==> src/rtl/uart_pkg.sv <==
// Shared UART definitions: default generator widths and the divisor record
// held in the baud generator's shadow and active registers.
package uart_pkg;

    localparam int UART_DIV_W  = 16;
    localparam int UART_FRAC_W = 4;
    localparam int UART_OSR    = 16;

    typedef struct packed {
        logic [UART_DIV_W-1:0]  int_part;
        logic [UART_FRAC_W-1:0] frac_part;
    } baud_div_t;

endpackage

==> src/rtl/uart_baud_gen_frac_core.sv <==
// Fractional cycle divider: counts clk cycles into oversample periods of
// div_int or div_int+1 cycles so the long-run average is div_int + frac/2^FRAC_W.
module frac_div_core #(
    parameter int DIV_W  = 16,
    parameter int FRAC_W = 4
) (
    input  logic              clk,
    input  logic              rst_n,
    input  logic              en,
    input  logic              clr,
    input  logic [DIV_W-1:0]  div_int,
    input  logic [FRAC_W-1:0] div_frac,
    output logic              wrap,
    output logic              os_tick
);

    logic [DIV_W-1:0]  cnt;
    logic [FRAC_W-1:0] acc;
    logic              extra;
    logic              hold;
    logic [DIV_W:0]    period_m1;
    logic [FRAC_W:0]   acc_sum;

    // One extra bit so a full 2^DIV_W period (div_int all ones plus extra) fits.
    assign period_m1 = {1'b0, div_int} + {{DIV_W{1'b0}}, extra} - {{DIV_W{1'b0}}, 1'b1};
    assign acc_sum   = {1'b0, acc} + {1'b0, div_frac};
    assign hold      = ~en | clr | (div_int == '0);
    assign wrap      = ~hold & ({1'b0, cnt} == period_m1);

    always_ff @(posedge clk or negedge rst_n) begin
        if (!rst_n) begin
            cnt     <= '0;
            acc     <= '0;
            extra   <= 1'b0;
            os_tick <= 1'b0;
        end else if (hold) begin
            cnt     <= '0;
            acc     <= '0;
            extra   <= 1'b0;
            os_tick <= 1'b0;
        end else if (wrap) begin
            cnt            <= '0;
            {extra, acc}   <= acc_sum;
            os_tick        <= 1'b1;
        end else begin
            cnt     <= cnt + DIV_W'(1);
            os_tick <= 1'b0;
        end
    end

endmodule

==> src/rtl/uart_baud_gen_frac.sv <==
// Fractional baud generator top: shadow/active divisor handover, oversample
// counting and bit/mid-bit tick decode around the fractional divider core.
module uart_baud_gen_frac
    import uart_pkg::*;
#(
    parameter int DIV_W  = UART_DIV_W,
    parameter int FRAC_W = UART_FRAC_W,
    parameter int OSR    = UART_OSR
) (
    input  logic              clk,
    input  logic              rst_n,
    input  logic              en,
    input  logic [DIV_W-1:0]  div_int,
    input  logic [FRAC_W-1:0] div_frac,
    input  logic              div_load,
    input  logic              sync_clr,
    output logic              os_tick,
    output logic              bit_tick,
    output logic              mid_tick,
    output logic              cfg_err
);

    typedef struct packed {
        logic [DIV_W-1:0]  int_part;
        logic [FRAC_W-1:0] frac_part;
    } div_cfg_t;

    localparam int OS_W = (OSR > 2) ? $clog2(OSR) : 1;
    localparam logic [OS_W-1:0] OS_LAST = OS_W'(OSR - 1);
    localparam logic [OS_W-1:0] OS_MID  = OS_W'(OSR / 2);

    div_cfg_t        shadow;
    div_cfg_t        active;
    div_cfg_t        active_next;
    logic            pending;
    logic            apply;
    logic            zero_div;
    logic            wrap;
    logic            os_clr;
    logic [OS_W-1:0] os_cnt;
    logic [OS_W-1:0] os_cnt_inc;

    assign zero_div = (active.int_part == '0);
    // A zero active divisor never wraps, so a pending load must land at once.
    assign apply    = pending & (wrap | ~en | sync_clr | zero_div);

    always_comb begin
        active_next = active;
        if (apply)
            active_next = shadow;
    end

    always_ff @(posedge clk or negedge rst_n) begin
        if (!rst_n) begin
            shadow  <= '0;
            active  <= '0;
            pending <= 1'b0;
            cfg_err <= 1'b1;
        end else begin
            if (div_load)
                shadow <= '{int_part: div_int, frac_part: div_frac};
            active  <= active_next;
            cfg_err <= (active_next.int_part == '0);
            // A load coinciding with an apply stays pending for the next wrap.
            pending <= div_load | (pending & ~apply);
        end
    end

    frac_div_core #(
        .DIV_W  (DIV_W),
        .FRAC_W (FRAC_W)
    ) u_core (
        .clk      (clk),
        .rst_n    (rst_n),
        .en       (en),
        .clr      (sync_clr),
        .div_int  (active.int_part),
        .div_frac (active.frac_part),
        .wrap     (wrap),
        .os_tick  (os_tick)
    );

    assign os_clr     = ~en | sync_clr | zero_div;
    assign os_cnt_inc = (os_cnt == OS_LAST) ? '0 : os_cnt + OS_W'(1);

    always_ff @(posedge clk or negedge rst_n) begin
        if (!rst_n) begin
            os_cnt   <= '0;
            bit_tick <= 1'b0;
            mid_tick <= 1'b0;
        end else if (os_clr) begin
            os_cnt   <= '0;
            bit_tick <= 1'b0;
            mid_tick <= 1'b0;
        end else if (wrap) begin
            os_cnt   <= os_cnt_inc;
            bit_tick <= (os_cnt == OS_LAST);
            mid_tick <= (os_cnt_inc == OS_MID);
        end else begin
            bit_tick <= 1'b0;
            mid_tick <= 1'b0;
        end
    end

endmodule

==> config.mk <==
export PLATFORM = asap7
export DESIGN_NAME = uart_baud_gen_frac
export DESIGN_NICKNAME = d
export VERILOG_FILES = /design/src/rtl/uart_pkg.sv /design/src/rtl/uart_baud_gen_frac_core.sv /design/src/rtl/uart_baud_gen_frac.sv
export SDC_FILE = /design/constraint.sdc
export NUM_CORES = 1
export LEC_CHECK = 0
export CORE_MARGIN = 1
export CORE_UTILIZATION = 34
export CORNER = TC
export DETAILED_ROUTE_END_ITERATION = 7
export DONT_BUFFER_PORTS = 1
export GPL_TIMING_DRIVEN = 0
export PLACE_DENSITY_LB_ADDON = 0.05
export SYNTH_ARGS = -nofsm -noshare
export SYNTH_HDL_FRONTEND = slang
export SYNTH_SLANG_ARGS = --single-unit
export TNS_END_PERCENT = 10
==> constraint.sdc <==
# times in ps, capacitances in fF
create_clock -name clk -period 1080 [get_ports clk]
set_input_delay 108 -clock clk [delete_from_list [all_inputs] [get_ports clk]]
set_output_delay 108 -clock clk [all_outputs]
set_load 10 [all_outputs]
After elaboration in Yosys (flattened, before gate mapping)

Index checks and enable logic that the tools add are counted.

Flip-flop bits (word level): 70
Bits of input ports: 25
Output and inout port bits: 4
Logic and storage cells: 52

Add/subtract/negate cells: 5
Equality and inequality tests: 3
Multiplexer cells: 16
Bitwise logic cells: 12
Reduce and logical (&&, ||, !) cells: 3

Operators with widths:

| kind                                               | count |
|---|---|
| zero test 16 bit                                   | 2 |
| two-way mux 16 bit                                 | 2 |
| two-way mux 20 bit                                 | 1 |
| two-way mux 4 bit                                  | 5 |
| adder 16 x 1 -> 17 bit                             | 1 |
| equality test 16 x 17 -> 1 bit                     | 1 |
| subtractor 17 x 1 -> 17 bit, second input constant | 1 |
| adder 16 x 1 -> 16 bit, second input constant      | 1 |
| equality test 4 bit, second input constant         | 2 |
| two-way mux 1 bit                                  | 8 |
| OR 1 bit                                           | 6 |
| adder 4 x 4 -> 5 bit                               | 1 |
| adder 4 x 1 -> 4 bit, second input constant        | 1 |
| bitwise AND 1 bit                                  | 3 |
| inverter 1 bit                                     | 3 |
| nonzero test 2 bit                                 | 1 |

Longest topological paths before layout

Gate-level depths: netlist (run 1).

Depth in word-level cells: 12
Gate-level depth with buffers: 11
Gate-level depth less buffers: 8

Hierarchy

Synthesis (run 1) repeated with hierarchy kept, for this count alone.

Cell total of the unflattened synthesis: 416
Area, all modules: 60.740 um^2

By module, submodules not included:

| module             | times used | cells each | area an instance (um^2) | sequential area each (um^2) |
|---|---|---|---|---|
| uart_baud_gen_frac | 1          | 200        | 31.609                  | 18.196 |
| frac_div_core      | 1          | 216        | 29.131                  | 8.340 |

Worst setup path after synthesis (run 1)

Ideal clock, no wire load.

Path type: register to register
From: register active[7] (netlist bit)
To: register os_cnt[2]
Setup time: 19.9 ps
Data arrival time: 415.5 ps
Data required time: 1060.1 ps
Path slack: 644.6 ps
Cell stages (with the launch flop): 11
Path buffers: 2
Period minus slack after synthesis: 435.4 ps
Cell sequence: DFFASRHQNx1 -> BUFx2 -> AND5x1 -> AND5x1 -> XNOR2x2 -> OR5x1 -> OR4x1 -> BUFx3 -> OR3x1 -> NAND2x1 -> AND3x2

Cells in the longest elaborated chain, start to end: 5
Elaborated cells between the ends (all ways): 9
Classes of those cells: add/sub: 2; eq/ne: 1; mux: 1; bitwise: 3; reduce/logical: 2

Ends and longest elaborated chain:

| what                                                                    | RTL line                                                                               | RTL |
|---|---|---|
| start: declaration                                                      | uart_baud_gen_frac.sv:33                                                               | `div_cfg_t active;` |
| start signal: assignment                                                | uart_baud_gen_frac.sv:62                                                               | `active <= active_next;` |
| adder 16 x 1 -> 17 bit / zero test 16 bit (equally long branches)       | uart_baud_gen_frac_core.sv:25, uart_baud_gen_frac_core.sv:27, uart_baud_gen_frac.sv:43 |  |
| subtractor 17 x 1 -> 17 bit / OR 1 bit (equally long branches)          | uart_baud_gen_frac_core.sv:25, uart_baud_gen_frac_core.sv:27, uart_baud_gen_frac.sv:83 |  |
| equality test 16 x 17 -> 1 bit / inverter 1 bit (equally long branches) | uart_baud_gen_frac_core.sv:28                                                          | `assign wrap = ~hold & ({1'b0, cnt} == period_m1);` |
| bitwise AND 1 bit                                                       | uart_baud_gen_frac_core.sv:28                                                          |  |
| nonzero test 2 bit (no line)                                            | n/a                                                                                    |  |
| end signal: assignment                                                  | uart_baud_gen_frac.sv:96                                                               | `os_cnt <= os_cnt_inc;` |
| end: declaration                                                        | uart_baud_gen_frac.sv:40                                                               | `logic [OS_W-1:0] os_cnt;` |

Parallel ways exist; a longest one is shown, timed or not.
A chain may end at the register's enable or synchronous reset.

Worst setup path after layout (run 1)

From: register active[4] (netlist bit)
To: register cfg_err

Cells in the longest elaborated chain, start to end: 10
Elaborated cells between the ends (all ways): 13
Classes of those cells: add/sub: 2; eq/ne: 1; mux: 1; bitwise: 7; reduce/logical: 2

Ends and longest elaborated chain:

| what                                                                    | RTL line                                                                               | RTL |
|---|---|---|
| adder 16 x 1 -> 17 bit / zero test 16 bit (equally long branches)       | uart_baud_gen_frac_core.sv:25, uart_baud_gen_frac_core.sv:27, uart_baud_gen_frac.sv:43 |  |
| subtractor 17 x 1 -> 17 bit / OR 1 bit (equally long branches)          | uart_baud_gen_frac_core.sv:25, uart_baud_gen_frac_core.sv:27                           |  |
| equality test 16 x 17 -> 1 bit / inverter 1 bit (equally long branches) | uart_baud_gen_frac_core.sv:28                                                          |  |
| bitwise AND 1 bit                                                       | uart_baud_gen_frac_core.sv:28                                                          |  |
| OR 1 bit (3 in a row)                                                   | uart_baud_gen_frac.sv:45                                                               | `assign apply = pending & (wrap \| ~en \| sync_clr \| zero_div);` |
| bitwise AND 1 bit                                                       | uart_baud_gen_frac.sv:45                                                               |  |
| two-way mux 20 bit *                                                    | uart_baud_gen_frac.sv:49                                                               | `if (apply)` |
| zero test 16 bit *                                                      | uart_baud_gen_frac.sv:63                                                               | `cfg_err <= (active_next.int_part == '0);` |
| end signal: assignment                                                  | uart_baud_gen_frac.sv:63                                                               |  |
| end: declaration                                                        | uart_baud_gen_frac.sv:20                                                               | `output logic cfg_err` |

Mark *: on every way between the ends. The rest lies on a longest branch, timed or not.

==> results of run 1 <==
[layer usage]
| metal | vias to the layer above | track usage (%) |
|---|---|---|
| M1 | 1319 | - |
| M2 | 1962 | 14.88 |
| M3 | 94 | 11.52 |
| M4 | 25 | 1.809 |
| M5 | 0 | 2.364 |
| M6 | 0 | 0 |
| M7 | - | 0 |
[worst max path at each step]
stage	start	endpoint	slack, ps	depth (start not counted)
after floorplan	active[7]	os_cnt[2]	645	10
after global placement	active[4]	cfg_err	601	9
after global routing	active[4]	cfg_err	587	9
final	active[4]	cfg_err	602	9
after detailed placement	active[4]	cfg_err	601	9
after CTS	active[4]	cfg_err	599	9
[state kept, by name (all words and copies together), names as in the netlist]
register        cells
bit_tick            1
u_core.os_tick      1
active             20
mid_tick            1
u_core.extra        1
u_core.cnt         16
shadow             20
u_core.acc          4
os_cnt              4
pending             1
cfg_err             1
[final cells by class]
class | instances | area share, %
sequential | 70 | 42.26
multi-input combinational | 244 | 41.58
tie | 70 | 4.876
tap | 94 | 4.365
buffer | 20 | 2.693
clock buffer | 11 | 2.020
inverter | 26 | 1.811
clock inverter | 3 | 0.3947
[metrics by stage]
stage / util [%] / hold slack (ps) / setup slack, ps / instances
floorplan: - / 60.69 / 644.6 / 430
global route: 38.83 / 10.62 / 587.3 / 538
CTS: 38.83 / 15.08 / 598.9 / 538
detailed placement: 37.89 / 62.87 / 600.7 / 524
global placement: 37.89 / 62.18 / 601.3 / 524
finish: 38.83 / 17.01 / 601.8 / 538
[power breakdown]
group          total, uW  switching (uW)  internal, uW  leakage (uW)
Clock               49.9            27.5          22.4       0.00183
Combinational       30.8            15.1          15.7        0.0255
Sequential          68.0            7.06          61.0        0.0114
Total                149            49.7          99.1        0.0388
[cells by family (layout without fill, tap and decap cells)]
family	after synthesis	after routing	synth area share, %
adders and majority gates	3	3	1.103
AOI/OAI and AO/OA	63	63	12.39
other	1	70	0.07878
xor gates and xnor gates	29	29	8.403
and+or+nand+nor	149	149	25.13
DFF	70	70	47.79
buffers and inverters	46	60	5.095
[worst reg2reg max path, stage delays in order, from the launching register on]
cell and delay, ps:
DFFASRHQNx1 87, AND4x2 59, BUFx6f 31, AND4x1 35
XNOR2x2 36, OR3x1 31, OR4x1 54, AOI21x1 47
AND5x1 52, OA211x2 29
[cell usage in the layout, fill, tap and decap left out, drive strengths merged, types with 3 or more instances in the layout]
cell       netlist  routed
BUF             20      31
AOI21           18      18
FA               3       3
OR4              5       5
AND2            27      27
XNOR2           22      22
OR2              6       6
AND4            18      18
NOR2            22      22
AO21            25      25
AND5            10      10
OR3             10      10
INV             26      29
OA21             4       4
OR5              4       4
XOR2             7       7
NAND2           20      20
TIEHI            1      70
OA211            6       6
AND3            25      25
OAI21            6       6
DFFASRHQN       70      70
==> summary.md, run 1 <==
| Metric | Value |
|---|---|
| Startpoint types | `flop` |
| I/O pins | `29` |
| Final hold violations | `0` |
| FF-to-FF End | `cfg_err` |
| Root cell of the clock tree | `BUFx4` |
| Total number of vias | `3400` |
| Worst Clk Skew | `4.813 ps` |
| CTS sink count | `70` |
| Drt first pass iters | `4` |
| CP cell instances | `AND4x2, BUFx6f, AND4x1, XNOR2x2, OR3x1, OR4x1, AOI21x1, AND5x1, OA211x2` |
| Synth area leaders | `DFFASRHQNx1 48%, XNOR2x2 6.4%, AND2x2 4.3%` |
| WS Path Type | `flop to flop` |
| Multi-input logic area | `26.11 um2` |
| Number of global-route vias before repair | `3234` |
| M3 Wirelength | `491 um` |
| Antenna fix cells | `0` |
| Total chip power | `148.8 uW` |
| Synth top area share | `47.79%` |
| Fin crit share | `44.28%` |
| Pins Over Slew Limit | `0` |
| CP endpoint kind | `flop` |
| Slowest CP cell | `DFFASRHQNx1` |
| Via-per-instance ratio | `6.320` |
| Max-Cap Viols | `0` |
| Share of flip-flops with an asynchronous set or reset | `100.0%` |
| Arr. time, crit path | `523 ps` |
| Nets@finish | `469` |
| VDD IR-drop max | `0.6358 mV` |
| Routability-driven placement congestion ratio | `0.5262` |
| Crit path buf inv count | `1` |
| Max Used Layer | `M5` |
| Pleak | `0.03877 uW` |
| Final instance area | `62.80 um2` |
| M2 wire length | `477 um` |
| Synth cell types | `32` |
| Largest stage delay, worst path | `87 ps` |
| Chip Height | `14.78 um` |
| WL/cell | `1.950 um` |
| Port Buf Inserts | `0` |
| Cts repair resizes | `0` |
| Worst Path Required | `1125 ps` |
| Seq cells post-synth | `70` |
| Length in cells of the worst reg-to-reg path | `9` |
| Post-DP HPWL | `756.2 um` |
| CTS Buf Count | `9` |
| Starting DRT DRC Count | `111` |
| Die span in x | `14.78 um` |
| Cell accounting for the most synthesized area | `DFFASRHQNx1` |
| Seq/Total Area, Yosys | `47.79%` |
| # setup viols final | `0` |
| CTS tree | `done` |
| RSZ-0062 raised after global routing | `false` |
| CTS Hold Bufs | `0` |
| Gate count of the mapped netlist | `361` |
| RR Startpoint | `active[4]` |
| Status | `completed` |
| Most frequently used flop master after synthesis | `DFFASRHQNx1` |
| Die area | `218.4 um2` |
| Delay-heaviest family, CP | `simple AND/OR/NAND/NOR gates` |
| Max Fclk | `2091 MHz` |
| R2r setup slk | `602 ps` |
| Max-slew headroom at the worst pin | `70.03%` |
| # rows | `47` |
| Area Overhead vs Synth | `13.10%` |
| Worst-Skew Late Latency | `64 ps` |
| H-tree Lvls | `3` |
| Routed wire length | `1049 um` |
| Largest net degree at the start of global routing | `71` |
| DR WL M4 | `50 um` |
| Crit-path max FO | `10` |
| Register area | `26.54 um2` |
| Leading cell type by number of instances after synthesis | `DFFASRHQNx1` |
| Cell area after synthesis | `55.52 um2` |
| TNS Setup | `0 ps` |
| Synth cell count leaders | `70 x DFFASRHQNx1, 27 x AND2x2, 26 x INVx1, 25 x AO21x1, 24 x AND3x1` |
| Placed instance area | `61.28 um2` |
| # fillers | `811` |
| Starting Density | `34.33%` |
| First-pass GRT wire length | `1666 um` |
| Crit path time final | `478.2 ps` |
| Worst-Margin Slew | `95.91 ps` |
| Power Density | `2369 nW/um2` |
| Yosys synthesis warning count | `1` |
| Total core area | `161.7 um2` |
| Share of layout cells above drive strength 1 | `24.55%` |
| Total congestion overflow | `0` |
| Final ANT Viol Nets | `0` |
| Worst min-delay path class | `primary input to async pin` |
| Clk slew on worst S/H paths | `24 ps` |
| CTS max path bufs | `2` |
| Global router's overall resource usage | `6.207%` |
| Avg Cell Area, Syn | `0.1538 um2` |
| Remaining DRCs | `0` |
| Postcts setup bufs | `0` |
Power figures use the tool's default switching activity.
==> inputs of run 2 (changes only) <==
Clock period 1080 ps to 500 ps, I/O delays scaled along.
==> run 2 against run 1 <==
  * Sequential power up 120%
  * Die area unchanged
  * Non-clock buffer count up 41
  * Sequential cell count unchanged
  * First-iteration DRC count down 5.4%
  * Utilization up 1.9 points
  * Worst setup slack worse by 580 ps
  * Critical path depth unchanged
  * Combinational power up 150%
  * Final area up 4.9%
  * Largest cell class unchanged
  * Highest routed layer unchanged
==> summary.md, run 2 (synthesis results as in run 1) <==
| Metric | Value |
|---|---|
| Status | `completed (unchanged)` |
| Postcts setup bufs | `0 (unchanged)` |
| Post-DP HPWL | `756.2 um (unchanged)` |
| Starting DRT DRC Count | `105 (was 111)` |
| I/O pins | `29 (unchanged)` |
| Antenna fix cells | `0 (unchanged)` |
| Via-per-instance ratio | `6.193 (was 6.320)` |
| CTS sink count | `70 (unchanged)` |
| H-tree Lvls | `3 (unchanged)` |
| Fin crit share | `95.65% (was 44.28%)` |
| Clk slew on worst S/H paths | `24 ps (about the same)` |
| Layout Cells excl Fill | `579 (was 538)` |
| GRT M3 Usage | `11.81% (was 11.52%)` |
| Arr. time, crit path | `523 ps (about the same)` |
| CTS max path bufs | `2 (unchanged)` |
| Max Fclk | `2091 MHz (about the same)` |
| WL/cell | `1.860 um (was 1.950 um)` |
| Nets@finish | `510 (was 469)` |
| Dpl cells | `524 (unchanged)` |
| # rows | `47 (unchanged)` |
| Number of global-route vias before repair | `3328 (was 3234)` |
| Crit-path max FO | `10 (unchanged)` |
| Area Overhead vs Synth | `18.67% (was 13.10%)` |
| Register area | `26.54 um2 (unchanged)` |
| Largest net degree at the start of global routing | `71 (unchanged)` |
| Most frequent cells in the layout | `70 x DFFASRHQNx1, 70 x TIEHIx1, 52 x BUFx2 (was 70 x DFFASRHQNx1, 70 x TIEHIx1, 27 x AND2x2)` |
| Max-Cap Viols | `0 (unchanged)` |
| GR Util M4 | `1.753% (was 1.809%)` |
| # setup viols final | `0 (unchanged)` |
| First-pass GRT wire length | `1685 um (was 1666 um)` |
| Length in cells of the worst reg-to-reg path | `9 (unchanged)` |
| Global router's overall resource usage | `6.246% (was 6.207%)` |
| Power Density | `5019 nW/um2 (was 2369 nW/um2)` |
| Die area | `218.4 um2 (unchanged)` |
| Crit path time final | `478.2 ps (about the same)` |
| Total congestion overflow | `0 (unchanged)` |
| Drt first pass iters | `4 (unchanged)` |
| RSZ-0062 raised after global routing | `false (unchanged)` |
| TNS Setup | `0 ps (unchanged)` |
| Routed wire length | `1077 um (was 1049 um)` |
| Remaining DRCs | `0 (unchanged)` |
| Total number of vias | `3586 (was 3400)` |
| Chip Height | `14.78 um (unchanged)` |
| Share of layout cells above drive strength 1 | `30.93% (was 24.55%)` |
| Worst Clk Skew | `4.965 ps (was 4.813 ps)` |
| Multi-input logic area | `26.11 um2 (unchanged)` |
| Final hold violations | `0 (unchanged)` |
| CTS Buf Count | `9 (unchanged)` |
| Worst Path Required | `545 ps (was 1125 ps)` |
| Die span in x | `14.78 um (unchanged)` |
| WHS Path Cells | `2` |
| WS Path Type | `flop to flop (unchanged)` |
| M2 wire length | `482 um (was 477 um)` |
| CTS Hold Bufs | `22 (was 0)` |
| Pins Over Slew Limit | `0 (unchanged)` |
| GRT M2 Usage | `14.88% (unchanged)` |
| Worst-Skew Late Latency | `64 ps (about the same)` |
| CTS tree | `done (unchanged)` |
| Worst setup margin | `21.76 ps (was 601.8 ps)` |
| Worst-Margin Slew | `123.4 ps (was 95.91 ps)` |
| Root cell of the clock tree | `BUFx4 (unchanged)` |
| Pleak | `0.04173 uW (was 0.03877 uW)` |
| Startpoint types | `flop (unchanged)` |
| M3 Wirelength | `518 um (was 491 um)` |
| Routability-driven placement congestion ratio | `0.5262 (unchanged)` |
| Largest registers | `active (20), shadow (20), u_core.cnt (16) (unchanged)` |
| DR WL M4 | `49 um (was 50 um)` |
| CP endpoint kind | `flop (unchanged)` |
| DP Worst Slack | `20.67 ps (was 600.7 ps)` |
| Max-slew headroom at the worst pin | `61.44% (was 70.03%)` |
| Starting Density | `34.33% (unchanged)` |
| # fillers | `807 (was 811)` |
| Busiest grt layer | `M2 (unchanged)` |
| Total core area | `161.7 um2 (unchanged)` |
| Final ANT Viol Nets | `0 (unchanged)` |
| Worst min-delay path class | `primary input to flop (was primary input to async pin)` |
| Port Buf Inserts | `0 (unchanged)` |
| VDD IR-drop max | `1.379 mV (was 0.6358 mV)` |
-- run 2: area by class of cell --
cell class | instances | share of cell area (%)
Tap cell | 94 | 4.160
Timing Repair Buffer | 41 | 4.691
Clock inverter | 3 | 0.3762
Tie cell | 70 | 4.647
Multi-Input combinational cell | 244 | 39.63
Buffer | 20 | 2.567
Clock buffer | 11 | 1.925
Inverter | 26 | 1.726
Sequential cell | 70 | 40.27
-- run 2: critical path, stage by stage (launching register included) --
cell and delay (ps):
DFFASRHQNx1 87, AND4x2 59, BUFx6f 30, AND4x1 34, XNOR2x2 36, OR3x1 31
OR4x1 54, AOI21x1 46, AND5x1 51, OA211x2 29
-- run 2: layer usage --
metal	vias up	part of all wire (%)
M7	-	0
M6	0	0
M5	0	2.5
M4	27	4.5
M3	85	48
M2	2073	45
M1	1401	-
-- run 2: final timing paths --
check,end,slack [ps],from
setup / recovery,cfg_err,22,active[4]
hold / removal,shadow[12],6,div_int[8]
setup reg to reg,cfg_err,22,active[4]
hold reg to reg,mid_tick,62,os_cnt[3]
max in group asynchronous,cfg_err,415,rst_n
min in group asynchronous,u_core.os_tick,9,rst_n
-- run 2: report_power, final --
part / total, uW / switching [uW] / internal [uW] / leakage [uW]
combinational: 75.5 / 37.1 / 38.3 / 0.0285
sequential: 147 / 15.2 / 132 / 0.0114
clock: 108 / 59.9 / 48.3 / 0.00183
total: 331 / 112 / 218 / 0.0417
-- run 2: per-stage QoR --
| stage | hold WS [ps] | cell area (um2) | power (uW) | util, % |
|---|---|---|---|---|
| floorplan | 23.33 | 58.54 | 208.6 | - |
| detailed placement | 30.76 | 61.28 | 217.5 | 37.89 |
| CTS | 0.2288 | 64.50 | 330.9 | 39.88 |
| global placement | 30.53 | 61.28 | 216.9 | 37.89 |
| finish | 6.082 | 65.89 | 330.7 | 40.74 |
| global route | 1.268 | 65.89 | 343.4 | 40.74 |
==> inputs of run 3 (changes only) <==
Settings changed: ABC_AREA set to 1, ABC_CLOCK_PERIOD_IN_PS set to 500, RECOVER_POWER set to 50.
==> run 3 against run 2 <==
  * The flow now finishes with violations (slew limit)
  * Register-to-register slack better by 9 ps
  * Sequential share of layout area is 4.9 points lower
  * Critical path depth increased by 9
  * Final area is 14% higher
  * Sequential power is essentially flat
  * Combinational power grew 42%
  * Synthesized cell count rose by 25%
==> summary.md, run 3 <==
| Metric | Value |
|---|---|
| CTS sink count | `70 (unchanged)` |
| Routability-driven placement congestion ratio | `0.5429 (was 0.5262)` |
| First-pass GRT wire length | `1894 um (was 1685 um)` |
| Root cell of the clock tree | `BUFx4 (unchanged)` |
| Pins Over Slew Limit | `32 (was 0)` |
| Total number of vias | `3925 (was 3586)` |
| Synth area leaders | `DFFASRHQNx1 42%, NAND2x1 9.2%, NOR2x1 7.8% (was DFFASRHQNx1 48%, XNOR2x2 6.4%, AND2x2 4.3%)` |
| Synth cell count leaders | `70 x DFFASRHQNx1, 67 x NAND2x1, 64 x INVx1, 57 x NOR2x1, 38 x AO21x1 (was 70 x DFFASRHQNx1, 27 x AND2x2, 26 x INVx1, 25 x AO21x1, 24 x AND3x1)` |
| CP endpoint kind | `flop (unchanged)` |
| Slowest CP cell | `DFFASRHQNx1 (unchanged)` |
| Cell accounting for the most synthesized area | `DFFASRHQNx1 (unchanged)` |
| Arr. time, crit path | `529 ps (was 523 ps)` |
| Worst min-delay path class | `primary input to flop (unchanged)` |
| TNS Setup | `0 ps (unchanged)` |
| RSZ-0062 raised after global routing | `false (unchanged)` |
| H-tree Lvls | `3 (unchanged)` |
| Starting DRT DRC Count | `39 (was 105)` |
| Share of layout cells above drive strength 1 | `20.41% (was 30.93%)` |
| WS Path Type | `flop to flop (unchanged)` |
| Largest net degree at the start of global routing | `71 (unchanged)` |
| Crit path time final | `469.5 ps (was 478.2 ps)` |
| Die area | `246.7 um2 (was 218.4 um2)` |
| Total core area | `184.4 um2 (was 161.7 um2)` |
| Synth top area share | `41.54% (was 47.79%)` |
| Startpoint types | `flop (unchanged)` |
| # setup viols final | `0 (unchanged)` |
| Nets@finish | `606 (was 510)` |
| Synth cell types | `30 (was 32)` |
| Power Density | `4969 nW/um2 (was 5019 nW/um2)` |
| WL/cell | `1.739 um (was 1.860 um)` |
| Hold Path Sink | `shadow[12] (unchanged)` |
| Worst Clk Skew | `4.323 ps (was 4.965 ps)` |
| CP cell instances | `NAND2x1, NOR2x1, NAND2x1, NOR2x1, NOR2x1, NOR3x1, INVx1, NOR2x1, NAND2x1, OAI21x1, BUFx6f, BUFx12f, NAND3x1, NAND2x1, NAND2x1, NOR2x1, NAND2x1, NOR2x2 (was AND4x2, BUFx6f, AND4x1, XNOR2x2, OR3x1, OR4x1, AOI21x1, AND5x1, OA211x2)` |
| Internal power | `229.5 uW (was 218.4 uW)` |
| Crit-path max FO | `10 (unchanged)` |
| Drt first pass iters | `3 (was 4)` |
| Clk slew on worst S/H paths | `26 ps (was 24 ps)` |
| Final hold violations | `0 (unchanged)` |
| Most frequently used flop master after synthesis | `DFFASRHQNx1 (unchanged)` |
| Largest stage delay, worst path | `84 ps (was 87 ps)` |
| Largest registers | `active (20), shadow (20), u_core.cnt (16) (unchanged)` |
| Max-Cap Viols | `0 (unchanged)` |
| Pleak | `0.04639 uW (was 0.04173 uW)` |
| Status | `complete, but fails checks (was completed)` |
| Port Buf Inserts | `0 (unchanged)` |
| Sequential power share | `38.9% (was 44.4%)` |
| M2 wire length | `531 um (was 482 um)` |
| Clock share of power | `32.4% (was 32.7%)` |
| Worst-Skew Late Latency | `65 ps (was 64 ps)` |
| FF-to-FF End | `cfg_err (unchanged)` |
| CTS max path bufs | `2 (unchanged)` |
| Total congestion overflow | `0 (unchanged)` |
| Worst Path Required | `560 ps (was 545 ps)` |
| Worst Min Path Start | `div_load (was div_int[8])` |
| Length in cells of the worst reg-to-reg path | `18 (was 9)` |
| Die span in x | `15.71 um (was 14.78 um)` |
| Area Overhead vs Synth | `17.30% (was 18.67%)` |
| Yosys synthesis warning count | `1 (unchanged)` |
| Cell area after synthesis | `63.88 um2 (was 55.52 um2)` |
| CTS tree | `done (unchanged)` |
| Avg Cell Area, Syn | `0.1410 um2 (was 0.1538 um2)` |
| Share of flip-flops with an asynchronous set or reset | `100.0% (unchanged)` |
| Worst-Margin Slew | `323.8 ps (was 123.4 ps)` |
| Global router's overall resource usage | `6.157% (was 6.246%)` |
| Most frequent cells in the layout | `70 x DFFASRHQNx1, 70 x TIEHIx1, 67 x NAND2x1 (was 70 x DFFASRHQNx1, 70 x TIEHIx1, 52 x BUFx2)` |
| Seq cells post-synth | `70 (unchanged)` |
| VDD IR-drop max | `1.090 mV (was 1.379 mV)` |
| Switching pwr | `142.7 uW (was 112.3 uW)` |
| Failing checks | `slew limit` |
| Antenna fix cells | `0 (unchanged)` |
| Seq/Total Area, Yosys | `41.54% (was 47.79%)` |
| Combinational power share | `28.7% (was 22.8%)` |
| Routed wire length | `1188 um (was 1077 um)` |
| Max Fclk | `2130 MHz (was 2091 MHz)` |
| CTS Buf Count | `9 (unchanged)` |
| CP dominant cell by count | `NAND2x1` |
| RR Startpoint | `active[8] (was active[4])` |
| WHS Path Cells | `3 (was 2)` |
| Via-per-instance ratio | `5.747 (was 6.193)` |
| Crit path buf inv count | `3 (was 1)` |
| Chip Height | `15.71 um (was 14.78 um)` |
| WHS | `9.957 ps (was 6.082 ps)` |
| Max-slew headroom at the worst pin | `-1.177% (was 61.44%)` |
| Delay-heaviest family, CP | `simple AND/OR/NAND/NOR gates (unchanged)` |
| I/O pins | `29 (unchanged)` |
| Final ANT Viol Nets | `0 (unchanged)` |
| R2r setup slk | `31 ps (was 22 ps)` |
| Remaining DRCs | `0 (unchanged)` |
| Fin crit share | `93.90% (was 95.65%)` |
| Sw Share | `38.33% (was 33.95%)` |
| M3 Wirelength | `588 um (was 518 um)` |
| # rows | `50 (was 47)` |
| Number of global-route vias before repair | `3895 (was 3328)` |
| Post-DP HPWL | `882.1 um (was 756.2 um)` |
| Gate count of the mapped netlist | `453 (was 361)` |
| Starting Density | `34.63% (was 34.33%)` |
| Leading cell type by number of instances after synthesis | `DFFASRHQNx1 (unchanged)` |
| DR WL M4 | `42 um (was 49 um)` |
run 3: cell count changes in the layout (fill, tap and decap cells not counted), moves of 9 or more:
cell,delta
NAND2x1,+47
OAI21x1,+20
XOR2x2,+9
NAND3x1,+21
AND5x1,-9
AND2x2,-25
AND4x1,-13
AO21x1,+13
NOR2x1,+35
AOI21x1,-10
XNOR2x2,-14
INVx1,+38
run 3: cells by family (layout without fill, tap and decap cells):
logic type | Yosys count | after routing | share of synthesized area (%)
other cells | 1 | 70 | 0.06848
flops | 70 | 70 | 41.54
buf+inv | 82 | 143 | 7.601
xor+xnor | 24 | 24 | 6.049
fa+ha+maj | 3 | 3 | 0.9587
simple gates | 199 | 199 | 31.91
compound gates | 74 | 74 | 11.87
run 3: final cells by class:
| class | instances | area, um2 |
|---|---|---|
| buffer | 18 | 2.056 |
| multi-input combinational | 300 | 32.44 |
| clock buffer | 11 | 1.298 |
| inverter | 64 | 2.799 |
| sequential | 70 | 26.54 |
| tap | 100 | 2.916 |
| clock inverter | 5 | 0.4957 |
| timing repair buffer | 45 | 3.324 |
| tie | 70 | 3.062 |
| fill | 987 | 109.5 |
run 3: metrics by stage:
stage | area (um2) | total power (uW) | std cells | util (%) | setup WS, ps
final | 74.93 | 372.3 | 683 | 40.62 | 30.52
after detailed placement | 69.81 | 245.0 | 622 | 37.85 | 8.865
after global placement | 69.81 | 244.7 | 622 | 37.85 | 7.342
after global routing | 74.93 | 387.8 | 683 | 40.62 | 7.983
after CTS | 74.55 | 375.9 | 677 | 40.42 | 2.483
after floorplan | 66.89 | 235.1 | 522 | - | 61.97
run 3: power groups by stage:
stage                     clock [uW]  sequential (uW)  combinational (uW)
after detailed placement           0              149                96.3
after floorplan                    0              146                88.7
after global routing             129              146                 113
final                            121              145                 107
after global placement             0              149                96.0
after CTS                        124              145                 107
run 3: worst register-to-register path: stages (launching register included):
cell and delay (ps):
DFFASRHQNx1 84, NAND2x1 41, NOR2x1 32, NAND2x1 24, NOR2x1 21, NOR2x1 16
NOR3x1 19, INVx1 14, NOR2x1 13, NAND2x1 22, OAI21x1 16, BUFx6f 30
BUFx12f 32, NAND3x1 20, NAND2x1 17, NAND2x1 16, NOR2x1 13, NAND2x1 21
NOR2x2 13
run 3: how the worst max path moves through the flow:
| stage | start | to | slack, ps | cells after the start |
|---|---|---|---|---|
| after CTS | active[8] | cfg_err | 2 | 17 |
| final | active[8] | cfg_err | 31 | 18 |
| after detailed placement | active[8] | cfg_err | 9 | 17 |
| after global placement | active[8] | cfg_err | 7 | 17 |
| after global routing | active[8] | cfg_err | 8 | 18 |
| after floorplan | active[8] | cfg_err | 62 | 17 |
run 3: repair_timing:
action,4_1_cts,5_1_grt
setup buffers,0,3
endpoints found under the hold margin,90,3
setup endpoints to repair,0,11
hold buffers,39,3
run 3: routing by layer:
metal  global-route usage, %  vias up  part of all wire (%)
M1                         -     1600                     -
M2                     14.32     2212                    45
M3                     12.31       83                    49
M4                     1.748       30                   3.5
M5                     1.583        0                   2.1
M6                         0        0                     0
M7                         0        -                     0
